<file path="config.mk">
export PLATFORM = ihp-sg13g2
export DESIGN_NAME = bcd_to_binary_accumulator
export DESIGN_NICKNAME = d
export VERILOG_FILES = /design/src/rtl/bcd_to_binary_accumulator.sv
export SDC_FILE = /design/constraint.sdc
export NUM_CORES = 1
export LEC_CHECK = 0
export BUFFER_PORTS_ARGS = -buffer_cell sg13g2_buf_4
export CORE_MARGIN = 20
export CORE_UTILIZATION = 60
export DETAILED_ROUTE_END_ITERATION = 10
export PLACE_DENSITY = 0.84
export SLEW_MARGIN = 20
export SYNTH_ARGS = -nofsm -noshare
export SYNTH_HDL_FRONTEND = slang
export SYNTH_SLANG_ARGS = --single-unit
export TNS_END_PERCENT = 5
</file>
<file path="constraint.sdc">
create_clock -name clk -period 2 [get_ports clk]
set_input_delay 0.2 -clock clk [delete_from_list [all_inputs] [get_ports clk]]
set_output_delay 0.2 -clock clk [all_outputs]
set_load 0.005 [all_outputs]
</file>
<file path="src/rtl/bcd_to_binary_accumulator.sv">
// Folds an MSD-first BCD digit stream into a binary value, with digit count and error flags.
// Result is valid the cycle after the last digit; input stalls while a result waits for out_ready.
module bcd_to_binary_accumulator #(
  parameter int DIGITS = 4,
  parameter int OUT_W  = 14
) (
  input  logic             clk,
  input  logic             rst_n,
  input  logic             in_valid,
  output logic             in_ready,
  input  logic [3:0]       in_digit,
  input  logic             in_last,
  output logic             out_valid,
  input  logic             out_ready,
  output logic [OUT_W-1:0] out_value,
  output logic [2:0]       out_count,
  output logic [1:0]       out_error
);

  typedef enum logic {
    ST_ACCUM = 1'b0,
    ST_DONE  = 1'b1
  } state_e;

  localparam logic [2:0] MAX_CNT = 3'(DIGITS);

  state_e           state_q, state_d;
  logic [OUT_W-1:0] acc_q, acc_d;
  logic [2:0]       count_q, count_d;
  logic [1:0]       err_q, err_d;

  logic             digit_ok;
  logic             digit_acc;
  logic [OUT_W-1:0] acc_x10_plus;

  assign digit_ok     = (in_digit <= 4'd9);
  assign digit_acc    = in_valid && in_ready;
  // acc*10 + digit as shift-add; the width rule on OUT_W guarantees no wrap.
  assign acc_x10_plus = (acc_q << 3) + (acc_q << 1) + OUT_W'(in_digit);

  assign in_ready  = (state_q == ST_ACCUM) && rst_n;
  assign out_valid = (state_q == ST_DONE);
  assign out_value = acc_q;
  assign out_count = count_q;
  assign out_error = err_q;

  always_comb begin
    state_d = state_q;
    acc_d   = acc_q;
    count_d = count_q;
    err_d   = err_q;
    case (state_q)
      ST_ACCUM: begin
        if (digit_acc) begin
          if (!digit_ok) begin
            err_d[0] = 1'b1;
          end else if (count_q == MAX_CNT) begin
            err_d[1] = 1'b1;
          end else begin
            acc_d   = acc_x10_plus;
            count_d = count_q + 3'd1;
          end
          if (in_last) begin
            state_d = ST_DONE;
          end
        end
      end
      ST_DONE: begin
        if (out_ready) begin
          state_d = ST_ACCUM;
          acc_d   = '0;
          count_d = '0;
          err_d   = '0;
        end
      end
      default: begin
        state_d = ST_ACCUM;
      end
    endcase
  end

  always_ff @(posedge clk or negedge rst_n) begin
    if (!rst_n) begin
      state_q <= ST_ACCUM;
      acc_q   <= '0;
      count_q <= '0;
      err_q   <= '0;
    end else begin
      state_q <= state_d;
      acc_q   <= acc_d;
      count_q <= count_d;
      err_q   <= err_d;
    end
  end

endmodule
</file>
### Word-level counts from Yosys, hierarchy flattened

Index checks and enable logic that the tools add are counted.

| word-level totals | value |
|---|---|
| flip-flop bits (word level) | 20 |
| input bits | 9 |
| output and inout bits | 21 |
| word-level logic and storage cells | 42 |

| operators by class | value |
|---|---|
| add/subtract/negate cells | 3 |
| $lt $le $gt $ge | 1 |
| equality and inequality tests | 7 |
| multiplexer cells | 20 |
| bitwise operators | 1 |
| reductions and logical operators | 5 |

Operator list:

| kind | number |
|---|---|
| 14-bit 2-to-1 mux | 4 |
| 14-bit one-hot mux with 2 select lines | 1 |
| 14-bit adder | 1 |
| 14-bit by 4-bit adder with 14-bit output | 1 |
| 3-bit 2-to-1 mux | 4 |
| 2-bit != test, second input constant | 5 |
| 4-bit AND reduction | 2 |
| 1-bit 2-to-1 mux | 6 |
| 3-bit one-hot mux with 2 select lines | 1 |
| 4-bit less-or-equal comparator, second input constant | 1 |
| 2-bit 2-to-1 mux | 2 |
| 2-bit one-hot mux with 2 select lines | 1 |
| 3-bit by 1-bit adder with 3-bit output, second input constant | 1 |
| 3-bit equality test, second input constant | 1 |
| 3-bit AND reduction | 1 |
| 1-bit logical AND | 2 |
| 2-bit by 1-bit != test with 1-bit output, second input constant | 1 |
| 1-bit one-hot mux with 2 select lines | 1 |
| 1-bit NOT | 1 |

### Logic depth before layout (Yosys ltp)

Gate-level depths: netlist of the first run.

| logic depth | value |
|---|---|
| depth after elaboration | 6 |
| depth in mapped cells | 11 |
| gate-level depth less buffers | 9 |

### Least setup slack after synthesis of the first run

No wires, ideal clock.

| timing path | value |
|---|---|
| path type | register to register |
| from | register acc_q[2], in the netlist out_value[2] |
| to | register acc_q[13], in the netlist out_value[13] |
| library setup time | 119 ps |
| arrival time | 1,547 ps |
| setup slack | 334 ps |
| cell stages (with the launch flop) | 11 |
| cells stage by stage | dfrbpq_1 -> buf_8 -> xor2_1 -> and2_1 -> a221oi_1 -> a221oi_1 -> o21ai_1 -> a221oi_1 -> a22oi_1 -> or2_1 -> a21o_1 |

| on the way | value |
|---|---|
| word-level cells in the longest chain between the ends | 6 |

RTL lines:

| item | line | source |
|---|---|---|
| start: declaration | 28 | `logic [OUT_W-1:0] acc_q, acc_d;` |
| start signal: assignment | 85 | `acc_q <= '0;` |
| start signal: assignment | 90 | `acc_q <= acc_d;` |
| 14-bit adder | 39 | `assign acc_x10_plus = (acc_q << 3) + (acc_q << 1) + OUT_W'(in_digit);` |
| 14-bit by 4-bit adder with 14-bit output | 39 |  |
| 14-bit 2-to-1 mux | 57 | `end else if (count_q == MAX_CNT) begin` |
| 14-bit 2-to-1 mux | 55 | `if (!digit_ok) begin` |
| 14-bit 2-to-1 mux | 54 | `if (digit_acc) begin` |
| 14-bit one-hot mux with 2 select lines | 52 | `case (state_q)` |

Every way passes these cells. The select of a mux whose other input is x is not followed.
A chain may end at the register's enable or synchronous reset.

### Worst setup path after layout of the first run

Ends and elaborated chain as after synthesis.

==> run_results.csv, run 1 <==
group,metric,value,unit
outcome,outcome,"completed",
cells_and_area,area_growth,15.2,%
logic_synthesis,ys.flop_type,"dfrbpq_1",
cts,cts_buffers,5,
logic_synthesis,yosysWarningCount,1,
sta,timing.fmax,0.553,GHz
placement,gp_congestion,0.491,
cts,h-tree-depth,2,
grt,grt_usage,0.0778,
floorplan,ios,30,
pwr,leakage,123,nW
routing,viasPerCell,6.39,
logic_synthesis,ys_ff_latch,20,
grt,use_metal3,0.106,
logic_synthesis,yosysSeqAreaShare,0.264,
grt,grt_pass1_vias,2151,
sta,fin_crit_sh,0.904,
routing,drtIter0Drc,179,
sta,rsz0062_at_grt,"false",
cts,cts.sinks,20,
critical_path,cp-start-kind,"register",
logic_synthesis,yosys.area_share.simple,0.251,
placement,dpl.hpwl,6230,microns
cts,insertion_delay,0.19,ns
grt,globalRoutemetal4Util,0,
sta,setup_tns,0,ns
critical_path,cp_data_arrival_time,1.88,ns
logic_synthesis,yosysMostFrequentCell,"o21ai_1",
logic_synthesis,synth.distinct_cells,27,
cts,cts_tree,"done",
logic_synthesis,synth_fp_nets,316,
grt,grt-busiest-layer,"Metal2",
critical_path,crit_fanout,7,
critical_path,crit_path_end_kind,"register",
routing,routed_wl,7690,microns
logic_synthesis,synth_mux_area_frac,0.00489,
floorplan,rows,20,
routing,drc,0,
grt,antenna_found_initial,0,
cts,root_buffer,"buf_4",
cells_and_area,drive_gt1_frac,0.106,
placement,numPortBuffers,29,
sta,worst_pin_slew,0.245,ns
job,maxCapViolations,0,
cells_and_area,nets,368,
logic_synthesis,avgSynthCellArea,12.1,sq um
cts,clk_pin_slew_worst_paths,0.04,ns
floorplan,die_h,119,microns
grt,grt_pass1_wl,12800,microns
cts,clk_path_buf_depth,2,
pwr,ir_worst_vdd,5.15,mV
logic_synthesis,synth_comb_area_leader,"compound AO/OA/AOI/OAI gates",
cells_and_area,utilization,0.722,
logic_synthesis,synthTopCellsByArea,"dfrbpq_1 26%, o21ai_1 14%, xnor2_1 8.6%",
logic_synthesis,syn-cell-area,3710,sq um
floorplan,die-area,14100,sq um
floorplan,coreArea,5910,sq um
critical_path,crit_type,"reg -> reg",
cells_and_area,num_antenna_cells,0,
sta,report.final.slew_viol_count,0,
routing,dr.pass1.iters,4,
logic_synthesis,synth_compound_area_frac,0.270,
sta,setup_viol,0,
sta,skew,0.00225,ns
routing,ant_nets,0,
logic_synthesis,netlist_top_cells_count,"56 x o21ai_1, 35 x nand2_1, 26 x a21oi_1, 22 x xnor2_1, 21 x nor2_1",
sta,max-slew-margin-rel,0.902,
logic_synthesis,synth_top_cell_area_share,0.264,
pwr,p_per_area,575,nW/um^2
logic_synthesis,synthCells,307,
logic_synthesis,synth-xor-area-share,0.121,
floorplan,die_width,119,microns
grt,grt-ovfl-total,0,
critical_path,critPathRequiredTime,2.07,ns
floorplan,start_util,0.627,
grt,grt_use_metal2,0.221,
sta,hold_viol,0,
logic_synthesis,synth_top_cell_by_area,"dfrbpq_1",
grt,grt_max_degree,9,
routing,detail_route.wl_per_cell,21.5,microns
hold_path,hold_class,"in -> reg",
routing,dr_total_vias,2282,
sta,post-route-min-period,1.81,ns
sta,fanout_violations,0,
floorplan,nWellTaps,0,
==> kinds of logic after synthesis <==
group | Yosys count
simple gates | 110
compound gates | 102
buf+inv | 43
xor+xnor | 31
flops | 20
mux | 1
==> critical path: stages (launching register included) <==
cell and delay [ns]:
dfrbpq_2 0.23, buf_1 0.13, buf_2 0.12, nand2_1 0.11
xor2_1 0.15, nor3_1 0.17, a221oi_1 0.17, buf_1 0.10
a221oi_1 0.13, a22oi_1 0.14, or2_1 0.14, a21o_1 0.11
==> routing by layer <==
layer / up-vias / wire [microns] / part of all wire
Metal4: 0 / 460 / 0.060
Metal1: 1174 / - / -
Metal3: 79 / 3000 / 0.39
Metal2: 1029 / 4230 / 0.55
Metal5: - / 0 / 0
==> flip-flops by register name, summed over array words and instances (netlist names) <==
signal,count
out_value,14
out_error,2
out_valid,1
out_count,3
==> stage by stage <==
step	setup WS (ns)	instances	instance area [sq um]	hold WS, ns	total power [mW]
floorplan	0.334	307	3710	0.269	1.83
global placement	0.192	351	4190	0.278	2.24
detailed placement	0.142	351	4190	0.281	2.26
CTS	0.147	356	4260	0.189	2.44
global route	0.00559	357	4270	0.192	2.64
finish	0.193	357	4270	0.189	2.45
==> report_power, final <==
part	total, mW	switching, mW	internal (mW)
logic	1.39	0.767	0.623
registers	0.887	0.137	0.750
clock network	0.176	0.0845	0.0918
==> what timing repair did <==
action,4_1_cts,5_1_grt
setup buffers,0,1
hold endpoints to repair,0,0
gates resized for setup,0,3
hold buffers,0,0
setup endpoints to repair,0,2
==> worst paths after layout <==
| kind | startpoint | endpoint | slack, ns | depth (start not counted) |
|---|---|---|---|---|
| worst max register to register | out_value[2]$_DFFE_PN0P_ | out_value[13]$_DFFE_PN0P_ | 0.19 | 11 |
| max in group asynchronous | rst_n | out_value[4]$_DFFE_PN0P_ | 1.35 | 3 |
| worst min register to register | out_error[1]$_DFFE_PN0P_ | out_error[1]$_DFFE_PN0P_ | 0.30 | 2 |
| worst min-delay path | in_digit[0] | out_value[0]$_DFFE_PN0P_ | 0.19 | 3 |
| worst max-delay path | out_value[2]$_DFFE_PN0P_ | out_value[13]$_DFFE_PN0P_ | 0.19 | 11 |
| min in group asynchronous | rst_n | out_value[9]$_DFFE_PN0P_ | 0.22 | 1 |
==> placed cells by master, fill, tap and decap left out <==
cell type  Yosys  routed
a21o_1         7       7
a21oi_1       26      26
a221oi_1       7       7
a22oi_1        6       6
and2_1        11      11
and3_1         2       2
buf_1         17      36
buf_2          3       3
buf_4          0      34
dfrbpq_1      20      19
dfrbpq_2       0       1
inv_1         20      20
mux2_1         1       1
nand2_1       35      35
nand2b_1       5       5
nand3_1       10      10
nand3b_1       3       3
nand4_1        3       3
nor2_1        21      21
nor2b_1        4       4
nor3_1        12      12
nor4_1         1       1
o21ai_1       56      56
or2_1          1       1
or3_1          1       1
or4_1          1       1
xnor2_1       22      22
xor2_1         9       9
==> final cells by class <==
cell class / count / area (sq um)
timing repair buffer: 68 / 709
fill: 322 / 1640
clock buffer: 5 / 72.6
multi-input combinational: 244 / 2400
sequential: 20 / 982
inverter: 20 / 109
No activity file was read; power rests on OpenSTA's default activity.
==> inputs of run 2 (changes only) <==
--- a/config.mk
+++ b/config.mk
@@ -9,7 +9,7 @@
 export CORE_MARGIN = 20
 export CORE_UTILIZATION = 60
 export DETAILED_ROUTE_END_ITERATION = 10
-export PLACE_DENSITY = 0.84
+export PLACE_DENSITY_LB_ADDON = 0.2
 export SLEW_MARGIN = 20
 export SYNTH_ARGS = -nofsm -noshare
 export SYNTH_HDL_FRONTEND = slang
==> run_results.csv, run 2 (synthesis gave the netlist of run 1 again) <==
group,metric,value,unit
cells_and_area,nets,373,
sta,fanout_violations,0,
floorplan,coreArea,5910,sq um
pwr,leakage,123,nW
cells_and_area,finalNonFillerCells,362,
sta,timing.fmax,0.537,GHz
critical_path,reg2reg_to,"out_value[13]$_DFFE_PN0P_",
routing,routed_wl,8060,microns
critical_path,max_stage_delay,0.25,ns
cts,cts_buffers,5,
cells_and_area,largest_register_ffs,14,
placement,numPortBuffers,29,
cells_and_area,num_antenna_cells,0,
critical_path,cp_data_arrival_time,1.93,ns
routing,dr.pass1.iters,4,
sta,hold_viol,0,
cells_and_area,num-fill-cells,301,
placement,dpl.hpwl,6340,microns
grt,grt_max_degree,9,
floorplan,nWellTaps,0,
hold_path,min_path_cells,2,
cts,h-tree-depth,2,
floorplan,rows,20,
critical_path,crit_path_top_delay_cell,"a221oi_1",
sta,report.final.slew_viol_count,0,
sta,fin_crit_sh,0.932,
cells_and_area,drive_gt1_frac,0.108,
routing,drc,0,
sta,skew,0.00356,ns
floorplan,ios,30,
outcome,outcome,"completed",
critical_path,r2r_cells,10,
grt,grt_pass1_wl,13300,microns
critical_path,critPathRequiredTime,2.07,ns
sta,worst_pin_slew,0.233,ns
placement,gp_congestion,0.489,
cts,clk_pin_slew_worst_paths,0.04,ns
hold_path,min_to,"out_count[1]$_DFFE_PN0P_",
critical_path,cpMostUsedCell,"a221oi_1",
grt,antenna_found_initial,0,
cells_and_area,utilization,0.729,
placement,placed_cells,354,
critical_path,cp-start-kind,"register",
routing,ant_nets,0,
grt,grt_usage,0.0805,
floorplan,die_width,119,microns
floorplan,start_util,0.627,
pwr,pwr-share-clk,0.070,
routing,drtIter0Drc,216,
cts,cts_tree,"done",
grt,grt_pass1_vias,2168,
pwr,intPower,1.48,mW
pwr,finalPower,2.48,mW
pwr,sw_frac_of_total,0.402,
critical_path,crit_path_end_kind,"register",
pwr,ir_worst_vdd,8.50,mV
critical_path,rrSetupSlack,0.14,ns
cells_and_area,final_common_cell,"o21ai_1",
pwr,p_sw,996,uW
sta,whs,0.202,ns
cts,clk_path_buf_depth,2,
cts,insertion_delay,0.18,ns
sta,max-slew-margin-rel,0.907,
pwr,p_seq_frac,0.356,
pwr,p_comb_frac,0.573,
critical_path,rr_startpoint,"out_value[2]$_DFFE_PN0P_",
critical_path,worstPathCellList,"buf_2, nor2_1, a221oi_1, a221oi_1, a221oi_1, o21ai_1, a221oi_1, a22oi_1, o21ai_1, a21o_1",
cells_and_area,layout_common_cells,"56 x o21ai_1, 40 x buf_1, 35 x nand2_1",
job,maxCapViolations,0,
critical_path,crit_type,"reg -> reg",
routing,viasPerCell,6.58,
cts,root_buffer,"buf_4",
routing,dr_total_vias,2382,
cells_and_area,area_growth,16.2,%
floorplan,die_h,119,microns
sta,rsz0062_at_grt,"false",
grt,grt-ovfl-total,0,
sta,setup_viol,0,
cts,cts.sinks,20,
sta,post-route-min-period,1.86,ns
floorplan,die-area,14100,sq um
critical_path,crit_fanout,7,
sta,setup_tns,0,ns
pwr,p_per_area,575,nW/um^2
hold_path,min_from,"out_ready",
hold_path,hold_class,"in -> reg",
routing,detail_route.wl_per_cell,22.3,microns
==> run 2: changes by cell type in the layout (fill, tap and decap cells not counted) <==
cell and change:
buf_2 +1, buf_1 +4
==> run 2: area by class of cell <==
cell class / count / area [sq um] / area share
Inverter: 20 / 109 / 0.0253
Timing Repair Buffer: 73 / 748 / 0.173
Multi-Input combinational cell: 244 / 2400 / 0.557
Sequential cell: 20 / 982 / 0.228
Clock buffer: 5 / 72.6 / 0.0168
==> run 2: per-layer routing <==
layer | GRT usage | up-vias | wire [microns] | part of all wire
Metal1 | - | 1184 | - | -
Metal3 | 0.104 | 137 | 3230 | 0.40
Metal5 | 0 | - | 0 | 0
Metal4 | 0.00205 | 0 | 745 | 0.092
Metal2 | 0.234 | 1061 | 4080 | 0.51
==> run 2: worst max-delay path by stage <==
| stage | from | endpoint | cells after the start |
|---|---|---|---|
| 5_1_grt | out_value[0]$_DFFE_PN0P_ | out_value[12]$_DFFE_PN0P_ | 10 |
| 3_5_place_dp | out_value[2]$_DFFE_PN0P_ | out_value[13]$_DFFE_PN0P_ | 10 |
| 6_report | out_value[2]$_DFFE_PN0P_ | out_value[13]$_DFFE_PN0P_ | 10 |
| 3_3_place_gp | out_value[2]$_DFFE_PN0P_ | out_value[13]$_DFFE_PN0P_ | 10 |
| 4_1_cts | out_value[2]$_DFFE_PN0P_ | out_value[13]$_DFFE_PN0P_ | 10 |
| 2_1_floorplan | out_value[2]$_DFFE_PN0P_ | out_value[13]$_DFFE_PN0P_ | 10 |
==> run 2: per-stage QoR <==
stage	instance area (sq um)	worst slack (ns)
floorplan	3710	0.334
detailed placement	4210	0.0811
global placement	4210	0.173
finish	4310	0.136
global route	4310	0.0119
CTS	4280	0.0406
==> run 2: worst max-delay path, delay by kind of cell, from the launching register on <==
kind,cells,cell delay (ns)
AOI/OAI and AO/OA,8,1.34
buffers and inverters,1,0.12
DFF,1,0.22
and+or+nand+nor,1,0.06
==> run 2: power by group through the flow <==
stage	Sequential, mW	Combinational [mW]	Clock (mW)
finish	0.882	1.42	0.174
global route	0.901	1.58	0.187
CTS	0.880	1.41	0.177
detailed placement	0.885	1.40	0
global placement	0.882	1.36	0
floorplan	0.829	1.00	0
==> run 2: repair_timing <==
action / 4_1_cts / 5_1_grt
resized for setup: 0 / 2
setup endpoints to repair: 0 / 2
setup buffers: 0 / 3
hold buffers: 0 / 0
endpoints found under the hold margin: 0 / 0
==> inputs of run 3 (changes only) <==
==> constraint.sdc (replaced) <==
create_clock -name clk -period 1.81 [get_ports clk]
set_input_delay 0.181 -clock clk [delete_from_list [all_inputs] [get_ports clk]]
set_output_delay 0.181 -clock clk [all_outputs]
set_load 0.005 [all_outputs]
==> run_results.csv, run 3 (synthesis gave the netlist of run 1 again) <==
group,metric,value,unit
grt,grt_usage,0.0757,
routing,viasPerCell,6.30,
critical_path,r2r_cells,10,
sta,max-slew-margin-rel,0.898,
floorplan,rows,20,
pwr,pwr-share-clk,0.068,
critical_path,critPathRequiredTime,1.87,ns
sta,skew,0.00294,ns
cts,cts_hold_buffers,0,
cts,h-tree-depth,2,
routing,drc,0,
sta,setup_viol,0,
pwr,p_sw,1.13,mW
floorplan,coreArea,5910,sq um
critical_path,crit_type,"reg -> reg",
grt,grt-ovfl-total,0,
placement,placed_area,4260,sq um
floorplan,nWellTaps,0,
sta,fin_crit_sh,0.963,
sta,setup_tns,0,ns
grt,grt_max_degree,9,
hold_path,hold_class,"in -> reg",
cts,cts.sinks,20,
routing,ant_nets,0,
floorplan,die-area,14100,sq um
pwr,leakage,118,nW
cells_and_area,nets,390,
placement,pre_cts_ws,0.00461,ns
cells_and_area,multi_input_area,2410,sq um
cells_and_area,num-fill-cells,278,
floorplan,ios,30,
pwr,p_seq_frac,0.345,
routing,wl_metal4,575,microns
critical_path,max_stage_delay,0.25,ns
cells_and_area,largest_register_ffs,14,
sta,hold_viol,0,
critical_path,reg2reg_to,"out_value[11]$_DFFE_PN0P_",
placement,dpl.hpwl,6160,microns
floorplan,die_width,119,microns
cells_and_area,final_common_cell,"o21ai_1",
placement,placed_cells,361,
cts,clk_pin_slew_worst_paths,0.04,ns
hold_path,min_to,"out_count[2]$_DFFE_PN0P_",
routing,metal3WireLength,3140,microns
cells_and_area,regArea,985,sq um
critical_path,crit_fanout,8,
pwr,intPower,1.70,mW
cells_and_area,final_design_area_no_fill,4470,sq um
sta,setup_slack,0.0678,ns
cells_and_area,utilization,0.756,
cells_and_area,finalNonFillerCells,379,
critical_path,rrSetupSlack,0.07,ns
cells_and_area,drive_gt1_frac,0.129,
routing,dr_total_vias,2386,
cells_and_area,num_antenna_cells,0,
sta,report.final.slew_viol_count,0,
routing,routed.top_layer,"Metal4",
critical_path,cp_data_arrival_time,1.80,ns
cts,insertion_delay,0.18,ns
critical_path,cpMostUsedCell,"o21ai_1",
grt,antenna_found_initial,0,
pwr,p_per_area,632,nW/um^2
pwr,ir_worst_vdd,8.00,mV
job,maxCapViolations,0,
cells_and_area,layout_common_cells,"56 x o21ai_1, 54 x buf_1, 35 x nand2_1, 35 x buf_4, 26 x a21oi_1",
placement,gp_congestion,0.493,
sta,fanout_violations,0,
grt,grt_pass1_vias,2129,
pwr,p_comb_frac,0.587,
critical_path,cp-start-kind,"register",
critical_path,rr_startpoint,"out_value[2]$_DFFE_PN0P_",
sta,worst_pin_slew,0.257,ns
cts,cts_buffers,5,
cts,cts_tree,"done",
critical_path,worstPathCellList,"buf_2, nand2_1, xor2_1, nor3_2, a221oi_1, nor2b_2, o21ai_1, a22oi_1, xnor2_1, o21ai_1",
routing,wl_metal2,4200,microns
critical_path,crit_path_end_kind,"register",
sta,timing.fmax,0.574,GHz
cells_and_area,area_growth,20.5,%
hold_path,min_path_cells,2,
outcome,outcome,"completed",
cts,root_buffer,"buf_4",
placement,numPortBuffers,29,
hold_path,min_from,"out_ready",
cts,clk_path_buf_depth,2,
critical_path,crit_path_top_delay_cell,"dfrbpq_2",
grt,grt_pass1_wl,12500,microns
floorplan,die_h,119,microns
sta,post-route-min-period,1.74,ns
routing,dr.pass1.iters,4,
routing,routed_wl,7910,microns
sta,rsz0062_at_grt,"true",
routing,drtIter0Drc,237,
floorplan,start_util,0.627,
routing,detail_route.wl_per_cell,20.9,microns
pwr,sw_frac_of_total,0.399,
## run 3: cell count changes in the layout (fill, tap and decap cells not counted), sizes merged
cell	before	now
buf	78	95
## run 3: worst max path at each step
stage | slack (ns) | cells past startpoint | to | startpoint
floorplan | 0.14 | 10 | out_value[13]$_DFFE_PN0P_ | out_value[2]$_DFFE_PN0P_
finish | 0.07 | 10 | out_value[11]$_DFFE_PN0P_ | out_value[2]$_DFFE_PN0P_
global placement | 0.08 | 10 | out_value[11]$_DFFE_PN0P_ | out_value[2]$_DFFE_PN0P_
global route | -0.05 | 10 | out_value[11]$_DFFE_PN0P_ | out_value[2]$_DFFE_PN0P_
CTS | 0.03 | 10 | out_value[11]$_DFFE_PN0P_ | out_value[2]$_DFFE_PN0P_
detailed placement | 0.005 | 11 | out_value[11]$_DFFE_PN0P_ | in_digit[1]
## run 3: worst max-delay path: cells and delay by family, from the launching register on
family                    cells  cell delay [ns]
AOI/OAI and AO/OA             4             0.57
xor gates and xnor gates      2             0.30
buffers and inverters         1             0.15
DFF                           1             0.25
and+or+nand+nor               3             0.35
## run 3: per-stage QoR
step	total power, mW	hold WS, ns
after global routing	3.03	0.172
final	2.83	0.180
after CTS	2.72	0.172
after detailed placement	2.53	0.293
after global placement	2.50	0.279
after floorplan	2.02	0.255
## run 3: routing by layer
layer,vias to the layer above,GRT usage
Metal1,1211,-
Metal2,1062,0.209
Metal3,113,0.105
Metal4,0,0.00377
Metal5,-,0
## run 3: final cells by class
cell class | count | share of cell area
Inverter | 20 | 0.0260
Clock buffer | 5 | 0.0162
Timing Repair Buffer | 90 | 0.197
Multi-Input combinational cell | 244 | 0.540
Sequential cell | 20 | 0.220
## run 3: power groups by stage
stage	clock, mW	sequential (mW)	combinational [mW]
after floorplan	0	0.917	1.11
after global placement	0	0.970	1.53
after detailed placement	0	0.970	1.56
after CTS	0.195	0.963	1.57
after global routing	0.207	0.993	1.83
final	0.191	0.976	1.66
## run 3: timing repair
action                                  CTS  global route
setup buffers                             0            13
endpoints found under the setup margin    1             4
resized for setup                         1            16
pin swaps                                 0            13
